==> src/rtl/axis_adder_v1_0_s00_axis_pkg.sv <==
// Shared defaults for the AXI-Stream input beat buffer.
// Beat width, buffer depth and pointer sizing helper.
package axis_adder_v1_0_s00_axis_pkg;

    localparam int DEF_TDATA_W     = 64;
    localparam int DEF_PACKETS_NUM = 13;

    function automatic int ptr_w(input int n);
        return $clog2(n);
    endfunction

endpackage

==> src/rtl/axis_adder_v1_0_s00_axis.sv <==
// AXI-Stream input FIFO feeding the inference pipeline.
// Depth need not be a power of two; pointers wrap explicitly.
module axis_adder_v1_0_s00_axis
    import axis_adder_v1_0_s00_axis_pkg::*;
#(
    parameter int C_S_AXIS_TDATA_WIDTH = DEF_TDATA_W,
    parameter int PACKETS_NUM          = DEF_PACKETS_NUM
) (
    input  logic                            clk,
    input  logic                            rst_n,
    input  logic [C_S_AXIS_TDATA_WIDTH-1:0] s_axis_tdata,
    input  logic                            s_axis_tvalid,
    output logic                            s_axis_tready,
    input  logic                            s_axis_tlast,
    output logic [PACKETS_NUM-1:0]          valid,
    output logic                            full,
    output logic [C_S_AXIS_TDATA_WIDTH-1:0] m_axis_tdata,
    output logic                            m_axis_tvalid,
    input  logic                            m_axis_tready
);

    localparam int PW = ptr_w(PACKETS_NUM);
    localparam int CW = $clog2(PACKETS_NUM + 1);

    typedef logic [PW-1:0] ptr_t;
    typedef logic [CW-1:0] cnt_t;

    localparam ptr_t LAST_SLOT = ptr_t'(PACKETS_NUM - 1);
    localparam cnt_t DEPTH     = cnt_t'(PACKETS_NUM);

    logic [C_S_AXIS_TDATA_WIDTH-1:0] mem [PACKETS_NUM];

    ptr_t                   wr_ptr;
    ptr_t                   rd_ptr;
    cnt_t                   count;
    cnt_t                   count_nxt;
    logic                   full_q;
    logic [PACKETS_NUM-1:0] valid_q;
    logic [PACKETS_NUM-1:0] valid_nxt;
    logic                   push;
    logic                   pop;
    logic                   unused_tlast;

    function automatic ptr_t nxt(input ptr_t p);
        return (p == LAST_SLOT) ? '0 : p + 1'b1;
    endfunction

    // tlast is framing only; the buffer does not track frames
    assign unused_tlast = s_axis_tlast;

    assign s_axis_tready = rst_n && !full_q;
    assign m_axis_tvalid = (count != '0);
    assign m_axis_tdata  = m_axis_tvalid ? mem[rd_ptr] : '0;
    assign valid         = valid_q;
    assign full          = full_q;

    assign push = s_axis_tvalid && s_axis_tready;
    assign pop  = m_axis_tvalid && m_axis_tready;

    always_comb begin
        valid_nxt = valid_q;
        if (pop)
            valid_nxt[rd_ptr] = 1'b0;
        if (push)
            valid_nxt[wr_ptr] = 1'b1;
    end

    always_comb begin
        count_nxt = count;
        unique case ({push, pop})
            2'b10:   count_nxt = count + 1'b1;
            2'b01:   count_nxt = count - 1'b1;
            default: count_nxt = count;
        endcase
    end

    always_ff @(posedge clk) begin
        if (push)
            mem[wr_ptr] <= s_axis_tdata;
    end

    always_ff @(posedge clk or negedge rst_n) begin
        if (!rst_n) begin
            wr_ptr  <= '0;
            rd_ptr  <= '0;
            count   <= '0;
            valid_q <= '0;
            full_q  <= 1'b0;
        end else begin
            if (push)
                wr_ptr <= nxt(wr_ptr);
            if (pop)
                rd_ptr <= nxt(rd_ptr);
            count   <= count_nxt;
            valid_q <= valid_nxt;
            full_q  <= (count_nxt == DEPTH);
        end
    end

endmodule

==> config.mk <==
export PLATFORM = ihp-sg13g2
export DESIGN_NAME = axis_adder_v1_0_s00_axis
export DESIGN_NICKNAME = d
export VERILOG_FILES = /design/src/rtl/axis_adder_v1_0_s00_axis_pkg.sv /design/src/rtl/axis_adder_v1_0_s00_axis.sv
export SDC_FILE = /design/constraint.sdc
export NUM_CORES = 1
export LEC_CHECK = 0
export BUFFER_PORTS_ARGS = -buffer_cell sg13g2_buf_2
export CORE_MARGIN = 30
export CORE_UTILIZATION = 43
export DETAILED_ROUTE_END_ITERATION = 10
export GPL_TIMING_DRIVEN = 0
export PLACE_DENSITY = 0.64
export SLEW_MARGIN = 20
export SYNTH_ARGS = -nofsm -noshare
export SYNTH_HDL_FRONTEND = slang
export SYNTH_SLANG_ARGS = --single-unit
==> constraint.sdc <==
create_clock -name clk -period 1.6 [get_ports clk]
set_input_delay 0.32 -clock clk [delete_from_list [all_inputs] [get_ports clk]]
set_output_delay 0.32 -clock clk [all_outputs]
set_load 0.02 [all_outputs]
==> impl_results.md, run 1 <==
* Die Span Y at 476 um
* Tightest Pin Transition at 0.344 ns
* Total global routing overflow at 0
* Power per cell area at 965 nW/um^2
* DRC at 0
* Largest net degree at the start of global routing at 17
* Ys Warns at 1
* Dominant cells by area after synthesis: dfrbpq_1, mux2_1, mux4_1
* Starting Density at 43.1%
* GR Metal2 Demand/Resource at 21.3%
* Synth top area share at 56.4%
* Slowest CP cell: mux4_1
* Worst Skew at 0.0184 ns
* Layout area overhead at 28.4%
* Worst-path cell chain: buf_8 > buf_16 > buf_16 > buf_16 > mux4_1 > mux2_1 > o21ai_1 > a21oi_2 > buf_8
* Critical path depth at 9
* Internal Power at 71000 uW
* CTS buffer count at 125
* Reg power frac at 47.0%
* Cell Area, Synth at 74600 um^2
* Setup Viol. Count Final at 64
* Critical-path maximum fanout at 8
* Via density per instance at 5.95
* H-tree levels at 4
* Antenna cells at 0
* ANT nets after route at 0
* Detail Placement HPWL at 122 mm
* Worst Hold Depth at 2
* Period utilization at 122%
* Metal3 WL post-DR at 77.7 mm
* Num tapcells at 0
* Failing checks: max-fanout violations, negative setup slack
* WHS at 0.183 ns
* Worst Setup End Kind: primary output
* Area of the multi-input gates at 27300 um^2
* Max Cap Violations at 0
* Metal3 GRT Util at 16.0%
* Top FF cell, synth: dfrbpq_1
* Worst Hold Class: input pin to flop
* Post-synthesis sequential area ratio at 56.4%
* Fillers at 8473
* Flop and latch count out of synthesis at 858
* CTS tree: built
* Comb pwr share at 33.3%
* First-pass GRT wire length at 232 mm
* GPL Wtd Cong at 0.497
* Max-fanout violation count at 1
* Row Count at 110
* Setup crit start kind: flop
* Die ar. at 227000 um^2
* LEAKAGE at 5.74 uW
* Drt first pass iters at 5
* GR Layer Usage Metal4 at 0.254%
* Synth Instances at 2666
* Relative slew slack at 86.3%
* Via Count at 23900
* WP data arrival at 1.63 ns
* Clock tree sinks at 858
* DR WL/cell at 41.2 um
* Hold Buf Count CTS at 0
* CP Data Required Time at 1.28 ns
* I/O pins at 149
* Dpl ws at -1.63 ns
* Clock buffer depth at 3
* DR WL Metal4 at 2.29 mm
* Core area at 173000 um^2
* Port bufs at 83
* Worst path max stage delay at 0.23 ns
* Clock Latency Late Sink at 0.37 ns
* Final worst slack at -0.351 ns
* CP Class: flop to primary output
* Worst R2R Path Depth at 11
* Die Span X at 476 um
* Switching part of the total at 23.1%
* RSZ-0062 raised after global routing: yes
* Clock-pin slew on the worst setup and hold paths at 0.03 ns
* WL Metal2 at 85.6 mm
* Clk Tree Root Cell: buf_16
* Max Clock Freq at 512 MHz
* Final Util at 55.3%
* Clock power frac at 19.7%
* Share of cells above drive strength 1 at 16.7%
* Register area at 42000 um^2
* Slew Viols, Final at 0
* Status: finished, violations left
* Hold Fails Final Rpt at 0
* Mean Syn Cell Area at 28.0 um^2
* Commonest non-fill, non-tap cell in the layout: mux2_1
* Top Family by Delay on Critical Path: buffers and inverters
* Most frequent cells in the layout: mux2_1, dfrbpq_1, tiehi, buf_16, buf_1
* Final net count at 4086
* Antenna violations before repair at 2
* Buf/Inv on CP at 5
* Yosys top cell by area: dfrbpq_1
* Post-route minimum period at 1.95 ns
* Worst VDD drop at 0.0143 V
* Synth cell types at 35
* 1st-iter DRT viols at 1001
* Grt peak-use layer: Metal2
* Vias in the first global route at 26300
* Top cell by count, worst path: buf_16
* Drt total wl at 166 mm
* Gr usage total at 9.27%
* Switch Pwr at 21300 uW
-- path summary, 6_finish.rpt --
path,start,to,slack [ns]
min,s_axis_tdata[34],mem[0][34]$_DFFE_PP_,0.18
max,rd_ptr[1]$_DFFE_PN0P_,m_axis_tdata[46],-0.35
max in group asynchronous,rst_n,valid[1]$_DFF_PN0_,0.82
min in group asynchronous,rst_n,rd_ptr[3]$_DFFE_PN0P_,0.20
max reg2reg,full$_DFF_PN0_,mem[5][29]$_DFFE_PP_,0.07
min reg2reg,valid[5]$_DFF_PN0_,valid[5]$_DFF_PN0_,0.30
-- stage by stage --
stage          area, um^2  setup TNS, ns  cells  total power [uW]
2_1_floorplan       80600              0   3497             59900
3_5_place_dp        83200        -999.08   3829             68300
3_3_place_gp        81400        -184.81   3580             66900
4_1_cts             94200         -25.92   3987             91600
6_report            95700         -17.69   4020             92300
5_1_grt             95700         -31.08   4020             95600
-- layout make-up --
type	instances	area share, %
multi-input combinational	1459	28.6
timing repair buffer	406	8.09
buffer	327	6.90
inverter	8	0.0531
tie	832	6.31
sequential	858	43.9
clock buffer	130	6.16
-- flip-flops by register name (all words and copies together) (netlist names) --
name    cells
full        1
valid      13
wr_ptr      4
rd_ptr      4
count       4
mem       832
-- per-layer routing --
metal	vias to the layer above	share of wire, %
Metal5	-	0.022
Metal4	6	1.4
Metal1	12500	-
Metal2	11200	52
Metal3	243	47
-- worst reg2reg max path, delay by kind of cell (launching register included) --
family / cells / stage delay, ns
muxes: 1 / 0.19
and+or+nand+nor: 3 / 0.34
DFF: 1 / 0.18
buffers and inverters: 7 / 0.71
-- repair_timing --
action | 4_1_cts | 5_1_grt
setup buffers | 35 | 42
pin swaps | 26 | 27
gates resized for setup | 672 | 119
setup endpoints to repair | 857 | 515
-- synth_stat cells, types with 3 or more instances --
library cell,n
mux2_1,897
dfrbpq_1,858
mux4_1,192
buf_1,163
a21oi_1,132
o21ai_1,84
and2_1,75
buf_2,61
buf_16,53
buf_8,41
buf_4,22
nand2b_1,14
nor2_1,12
nand3_1,8
nand2_1,7
inv_1,6
xnor2_1,5
nor3_2,4
or2_1,4
a21o_1,3
a22oi_1,3
nand4_1,3
-- power by group through the flow --
stage / combinational, uW / clock [uW] / sequential (uW)
2_1_floorplan: 17400 / 0 / 42500
3_3_place_gp: 23500 / 0 / 43400
3_5_place_dp: 24700 / 0 / 43500
4_1_cts: 30000 / 18300 / 43300
5_1_grt: 32600 / 19100 / 43900
6_report: 30700 / 18200 / 43400
-- logic make-up after synthesis --
kind of cell    Yosys count  synth area share, %
mux                    1089                 31.6
flops                   858                 56.4
buf+inv                 348                 7.35
compound gates          224                 2.76
simple gates            141                 1.78
xor+xnor                  5               0.0973
other cells               1              0.00973
Note: power is estimated with default switching activity, not from simulation.
==> run 2, diff against run 1 <==
--- a/config.mk
+++ b/config.mk
@@ -9,6 +9,6 @@
 export CORE_MARGIN = 30
-export CORE_UTILIZATION = 43
+export CORE_UTILIZATION = 45
 export DETAILED_ROUTE_END_ITERATION = 10
 export GPL_TIMING_DRIVEN = 0
-export PLACE_DENSITY = 0.64
+export PLACE_DENSITY = 0.66
 export SLEW_MARGIN = 20
--- a/constraint.sdc
+++ b/constraint.sdc
@@ -3,2 +3,2 @@
 set_output_delay 0.32 -clock clk [all_outputs]
-set_load 0.02 [all_outputs]
+set_load 0.1 [all_outputs]
==> run 2 against run 1 <==
  * The run still ends with max-fanout violations, negative setup slack unresolved
  * Maximum frequency decreased by 1.5%
  * Largest power group unchanged
  * Final cell count grew 0.72%
  * Worst hold slack worse by 0.012 ns
  * Count of clock-buffer cells in the layout stayed put
  * Sequential share of layout area shrank 0.69 points
  * Combinational power grew 22%
  * Clock power is essentially flat
  * Highest routed layer unchanged
  * Critical path depth is 1 higher
  * Critical endpoint is now m_axis_tdata[63]
==> impl_results.md, run 2 (synthesis results as in run 1) <==
* I/O pins at 149
* Failing checks: max-fanout violations, negative setup slack
* Worst Hold Class: input pin to async pin
* Final net count at 4115
* Core area at 164000 um^2
* Row Count at 107
* Worst path max stage delay at 0.21 ns
* Max Cap Violations at 0
* Hold Fails Final Rpt at 0
* Die Span Y at 467 um
* Worst VDD drop at 0.0191 V
* LEAKAGE at 5.18 uW
* Power per cell area at 1020 nW/um^2
* Switching part of the total at 27.0%
* Clock tree sinks at 858
* Largest Register: mem
* Setup Viol. Count Final at 65
* Via density per instance at 5.98
* Total global routing overflow at 0
* Most frequent cells in the layout: mux2_1, dfrbpq_1, tiehi, buf_16, buf_1
* Clock power frac at 18.4%
* Share of cells above drive strength 1 at 18.2%
* Clock buffer depth at 3
* Reg power frac at 43.8%
* CTS tree: built
* First-pass GRT wire length at 232 mm
* CTS buffer count at 125
* Detail Placement HPWL at 122 mm
* Largest net degree at the start of global routing at 17
* CP Class: flop to primary output
* WP data arrival at 1.66 ns
* Die Span X at 467 um
* Post-route minimum period at 1.98 ns
* Port bufs at 83
* Max FFs per register at 832
* Clock-pin slew on the worst setup and hold paths at 0.02 ns
* Internal Power at 72300 uW
* Period utilization at 124%
* Slowest CP cell: dfrbpq_2
* Comb pwr share at 37.8%
* Die ar. at 218000 um^2
* Vias in the first global route at 26600
* ANT nets after route at 0
* Relative slew slack at 85.8%
* Worst Skew at 0.00879 ns
* Via Count at 24200
* Commonest non-fill, non-tap cell in the layout: mux2_1
* RSZ-0062 raised after global routing: yes
* Status: finished, violations left
* Num tapcells at 0
* Switch Pwr at 26700 uW
* Gr usage total at 9.69%
* Setup crit start kind: flop
* 1st-iter DRT viols at 1106
* WHS at 0.172 ns
* Antenna violations before repair at 3
* Critical-path maximum fanout at 8
* Layout area overhead at 30.4%
* Setup TNS at -18.91 ns
* Drt total wl at 165 mm
* Clock Latency Late Sink at 0.36 ns
* Starting Density at 45.3%
* CP Data Required Time at 1.28 ns
* Drt first pass iters at 5
* Top cell by count, worst path: buf_16
* Max Clock Freq at 505 MHz
* Slew Viols, Final at 0
* Worst Setup End Kind: primary output
* GPL Wtd Cong at 0.487
* Pwr Total at 99000 uW
* DRC at 0
* Max-fanout violation count at 1
* DR WL/cell at 40.7 um
* Tightest Pin Transition at 0.356 ns
* H-tree levels at 4
* Antenna cells at 0
* Final Util at 59.1%
* Register area at 42000 um^2
* Final worst slack at -0.380 ns
* Clk Tree Root Cell: buf_16
* Worst-path cell chain: buf_16 > buf_16 > buf_16 > buf_16 > buf_16 > buf_1 > and2_1 > a21oi_2 > a21oi_2 > buf_8
* Area of the multi-input gates at 27600 um^2
* Dpl ws at -1.40 ns
* Fillers at 7556
-- run 2: final cells by class --
| type | count | area share (%) |
|---|---|---|
| clock buffers | 130 | 6.06 |
| plain buffers | 320 | 6.52 |
| inverters | 8 | 0.0522 |
| repair buffers | 442 | 9.56 |
| flip-flops and latches | 858 | 43.2 |
| multi-input cells | 1459 | 28.4 |
| tie cells | 832 | 6.21 |
-- run 2: worst paths after layout --
kind / from / to / slack (ns) / cells after the start
hold reg to reg: valid[9]$_DFF_PN0_ / valid[9]$_DFF_PN0_ / 0.30 / 2
min in group clk: s_axis_tdata[26] / mem[12][26]$_DFFE_PP_ / 0.19 / 2
hold / removal: rst_n / rd_ptr[3]$_DFFE_PN0P_ / 0.17 / 1
setup reg to reg: full$_DFF_PN0_ / mem[5][46]$_DFFE_PP_ / 0.06 / 12
setup / recovery: rd_ptr[3]$_DFFE_PN0P_ / m_axis_tdata[63] / -0.38 / 10
max in group asynchronous: rst_n / valid[1]$_DFF_PN0_ / 0.96 / 3
-- run 2: what timing repair did --
| action | 4_1_cts | 5_1_grt |
|---|---|---|
| pin swaps | 34 | 43 |
| setup endpoints to repair | 846 | 632 |
| resized for setup | 801 | 106 |
| setup buffers | 65 | 52 |
| hold buffers | 0 | 0 |
-- run 2: metal layers --
layer   track usage, %  wire length [um]
Metal4           0.193              2390
Metal2            22.1             84400
Metal5               0                20
Metal3            16.9             78100
-- run 2: worst max-delay path: cells and delay by family, from the launching register on --
kind | cells | cell delay, ns
DFF | 1 | 0.21
AOI/OAI and AO/OA | 2 | 0.22
buffers and inverters | 7 | 0.72
and+or+nand+nor | 1 | 0.14
-- run 2: power by group through the flow --
stage | Sequential (uW) | Clock [uW] | Combinational (uW)
finish | 43400 | 18200 | 37500
global route | 44000 | 19000 | 39400
CTS | 43300 | 18300 | 36700
detailed placement | 43500 | 0 | 30400
global placement | 43400 | 0 | 29100
floorplan | 42900 | 0 | 22800
-- run 2: stage by stage --
step,std cells,cell area (um^2)
global placement,3580,81700
CTS,4011,95900
detailed placement,3828,83500
global route,4049,97200
floorplan,3497,80900
finish,4049,97200
==> run 3, diff against run 2 <==
CORE_UTILIZATION = 50   (was 45)
PLACE_DENSITY = 0.72   (was 0.66)
==> run 3 against run 2 <==
  * The run still ends with max-fanout violations, negative setup slack unresolved
  * Critical endpoint is now m_axis_tdata[0]
  * Power rose by 0.90%
  * Clock power barely moved
  * Die area fell by 8.7%
  * Worst setup slack got worse by 0.0064 ns
  * Critical path depth did not move
  * Clock skew rose by 0.00057 ns
  * Register-to-register slack improved by 0.02 ns
  * Non-clock buffer count fell by 20
==> impl_results.md, run 3 (synthesis results as in run 1) <==
* Status: finished, violations left
* Failing checks: max-fanout violations, negative setup slack
* Worst Setup End Kind: primary output
* Area of the multi-input gates at 27500 um^2
* CP Data Required Time at 1.28 ns
* Largest Register: mem
* Most frequent cells in the layout: mux2_1, dfrbpq_1, tiehi, buf_16, buf_1
* Die ar. at 199000 um^2
* Worst hold endpoint: mem[12][40]$_DFFE_PP_
* Reg-to-Reg Start: full$_DFF_PN0_
* Worst Hold Class: input pin to flop
* R2r setup slk at 0.08 ns
* Clock tree sinks at 858
* Tightest Pin Transition at 0.349 ns
* WP data arrival at 1.67 ns
* Row Count at 102
* Internal Power at 72900 uW
* GPL Wtd Cong at 0.492
* Max-fanout violation count at 1
* Setup crit start kind: flop
* Num tapcells at 0
* Final net count at 4095
* RR Endpoint: mem[10][12]$_DFFE_PP_
* Slew Viols, Final at 0
* First-pass GRT wire length at 228 mm
* Largest net degree at the start of global routing at 17
* Clock buffer depth at 3
* Slowest CP cell: mux4_1
* Hold Fails Final Rpt at 0
* Via Count at 24400
* DR WL Metal4 at 2.35 mm
* Dpl ws at -1.58 ns
* Comb pwr share at 38.3%
* DR WL/cell at 40.4 um
* Max Clock Freq at 503 MHz
* LEAKAGE at 4.24 uW
* Switch Pwr at 27000 uW
* Switching part of the total at 27.0%
* Worst R2R Path Depth at 9
* Worst path max stage delay at 0.22 ns
* Hold wc startpoint: s_axis_tdata[40]
* Final worst slack at -0.387 ns
* RSZ-0062 raised after global routing: yes
* Final Util at 65.1%
* Reg power frac at 43.5%
* Post-route minimum period at 1.99 ns
* CP Class: flop to primary output
* Worst-path cell chain: buf_8 > buf_16 > buf_1 > buf_8 > buf_8 > mux4_1 > mux2_1 > o21ai_1 > a21oi_2 > buf_8
* ANT nets after route at 0
* Drt total wl at 163 mm
* Share of cells above drive strength 1 at 18.0%
* Drt first pass iters at 4
* Worst Hold Depth at 2
* Relative slew slack at 86.1%
* Detail Placement HPWL at 118 mm
* Top Family by Delay on Critical Path: buffers and inverters
* Clock power frac at 18.2%
* I/O pins at 149
* Core area at 149000 um^2
* Critical-path maximum fanout at 7
* Via density per instance at 6.06
* Clock-pin slew on the worst setup and hold paths at 0.03 ns
* Register area at 42000 um^2
* Die Span Y at 446 um
* Power per cell area at 1030 nW/um^2
* Top cell by count, worst path: buf_8
* Hold Buf Count CTS at 0
* Layout area overhead at 29.8%
* Total global routing overflow at 0
* Starting Density at 50.1%
* Worst VDD drop at 0.0119 V
* Worst Skew at 0.00936 ns
* DRC at 0
* CTS tree: built
* Period utilization at 124%
* Commonest non-fill, non-tap cell in the layout: mux2_1
* Antenna violations before repair at 1
* Antenna cells at 0
* Die Span X at 446 um
* H-tree levels at 4
* WL Metal2 at 84.8 mm
* Max FFs per register at 832
* Gr usage total at 10.4%
* Buf/Inv on CP at 6
* Fillers at 6218
* Max Cap Violations at 0
* Clk Tree Root Cell: buf_16
* Port bufs at 83
* 1st-iter DRT viols at 1171
* Metal3 WL post-DR at 75.5 mm
* Clock Latency Late Sink at 0.36 ns
* Setup Viol. Count Final at 64
* CTS buffer count at 125
* Vias in the first global route at 26500
-- run 3: worst max-delay path by stage --
stage                                startpoint                    to  slack (ns)  cells past startpoint
after floorplan              count[1]$_DFF_PN0_      m_axis_tdata[54]       0.007                      7
after global placement    rd_ptr[0]$_DFFE_PN0P_      m_axis_tdata[37]       -0.45                      7
after detailed placement                  rst_n  mem[0][58]$_DFFE_PP_       -1.58                     14
after CTS                 rd_ptr[1]$_DFFE_PN0P_      m_axis_tdata[44]       -0.44                      9
after global routing      rd_ptr[1]$_DFFE_PN0P_       m_axis_tdata[1]       -0.57                     10
final                     rd_ptr[1]$_DFFE_PN0P_       m_axis_tdata[0]       -0.39                     10
-- run 3: final cells by class --
cell class | instances | area share, %
tie | 832 | 6.24
inverter | 8 | 0.0525
timing repair buffer | 417 | 8.76
sequential | 858 | 43.4
buffer | 325 | 6.98
clock buffer | 130 | 6.09
multi-input combinational | 1459 | 28.4
-- run 3: repair_timing --
| action | 4_1_cts | 5_1_grt |
|---|---|---|
| setup endpoints to repair | 858 | 539 |
| gates resized for setup | 820 | 75 |
| setup buffers | 49 | 40 |
| hold endpoints to repair | 0 | 0 |
| pin swaps | 51 | 32 |
-- run 3: power groups by stage --
stage | logic (uW) | registers (uW) | clock network, uW
2_1_floorplan | 22800 | 42900 | 0
3_3_place_gp | 28900 | 43400 | 0
3_5_place_dp | 30200 | 43600 | 0
4_1_cts | 37700 | 43400 | 18200
5_1_grt | 40100 | 44000 | 18900
6_report | 38300 | 43500 | 18200
-- run 3: metal layers --
layer   vias up  track usage (%)  share of wire [%]
Metal1    12500                -                  -
Metal4        2            0.151                1.4
Metal3      298             17.7                 46
Metal5        -                0             0.0043
Metal2    11600             24.3                 52
-- run 3: stage by stage --
| step | total power, uW | TNS, ns | cell area [um^2] | hold WS (ns) | instances |
|---|---|---|---|---|---|
| after floorplan | 65700 | 0 | 80900 | 0.298 | 3497 |
| after detailed placement | 73800 | -977.32 | 83500 | 0.293 | 3829 |
| final | 99900 | -19.61 | 96800 | 0.191 | 4029 |
| after global placement | 72300 | -171.28 | 81700 | 0.291 | 3580 |
| after global routing | 103000 | -30.86 | 96800 | 0.0903 | 4029 |
| after CTS | 99200 | -23.80 | 95900 | 0.116 | 3998 |
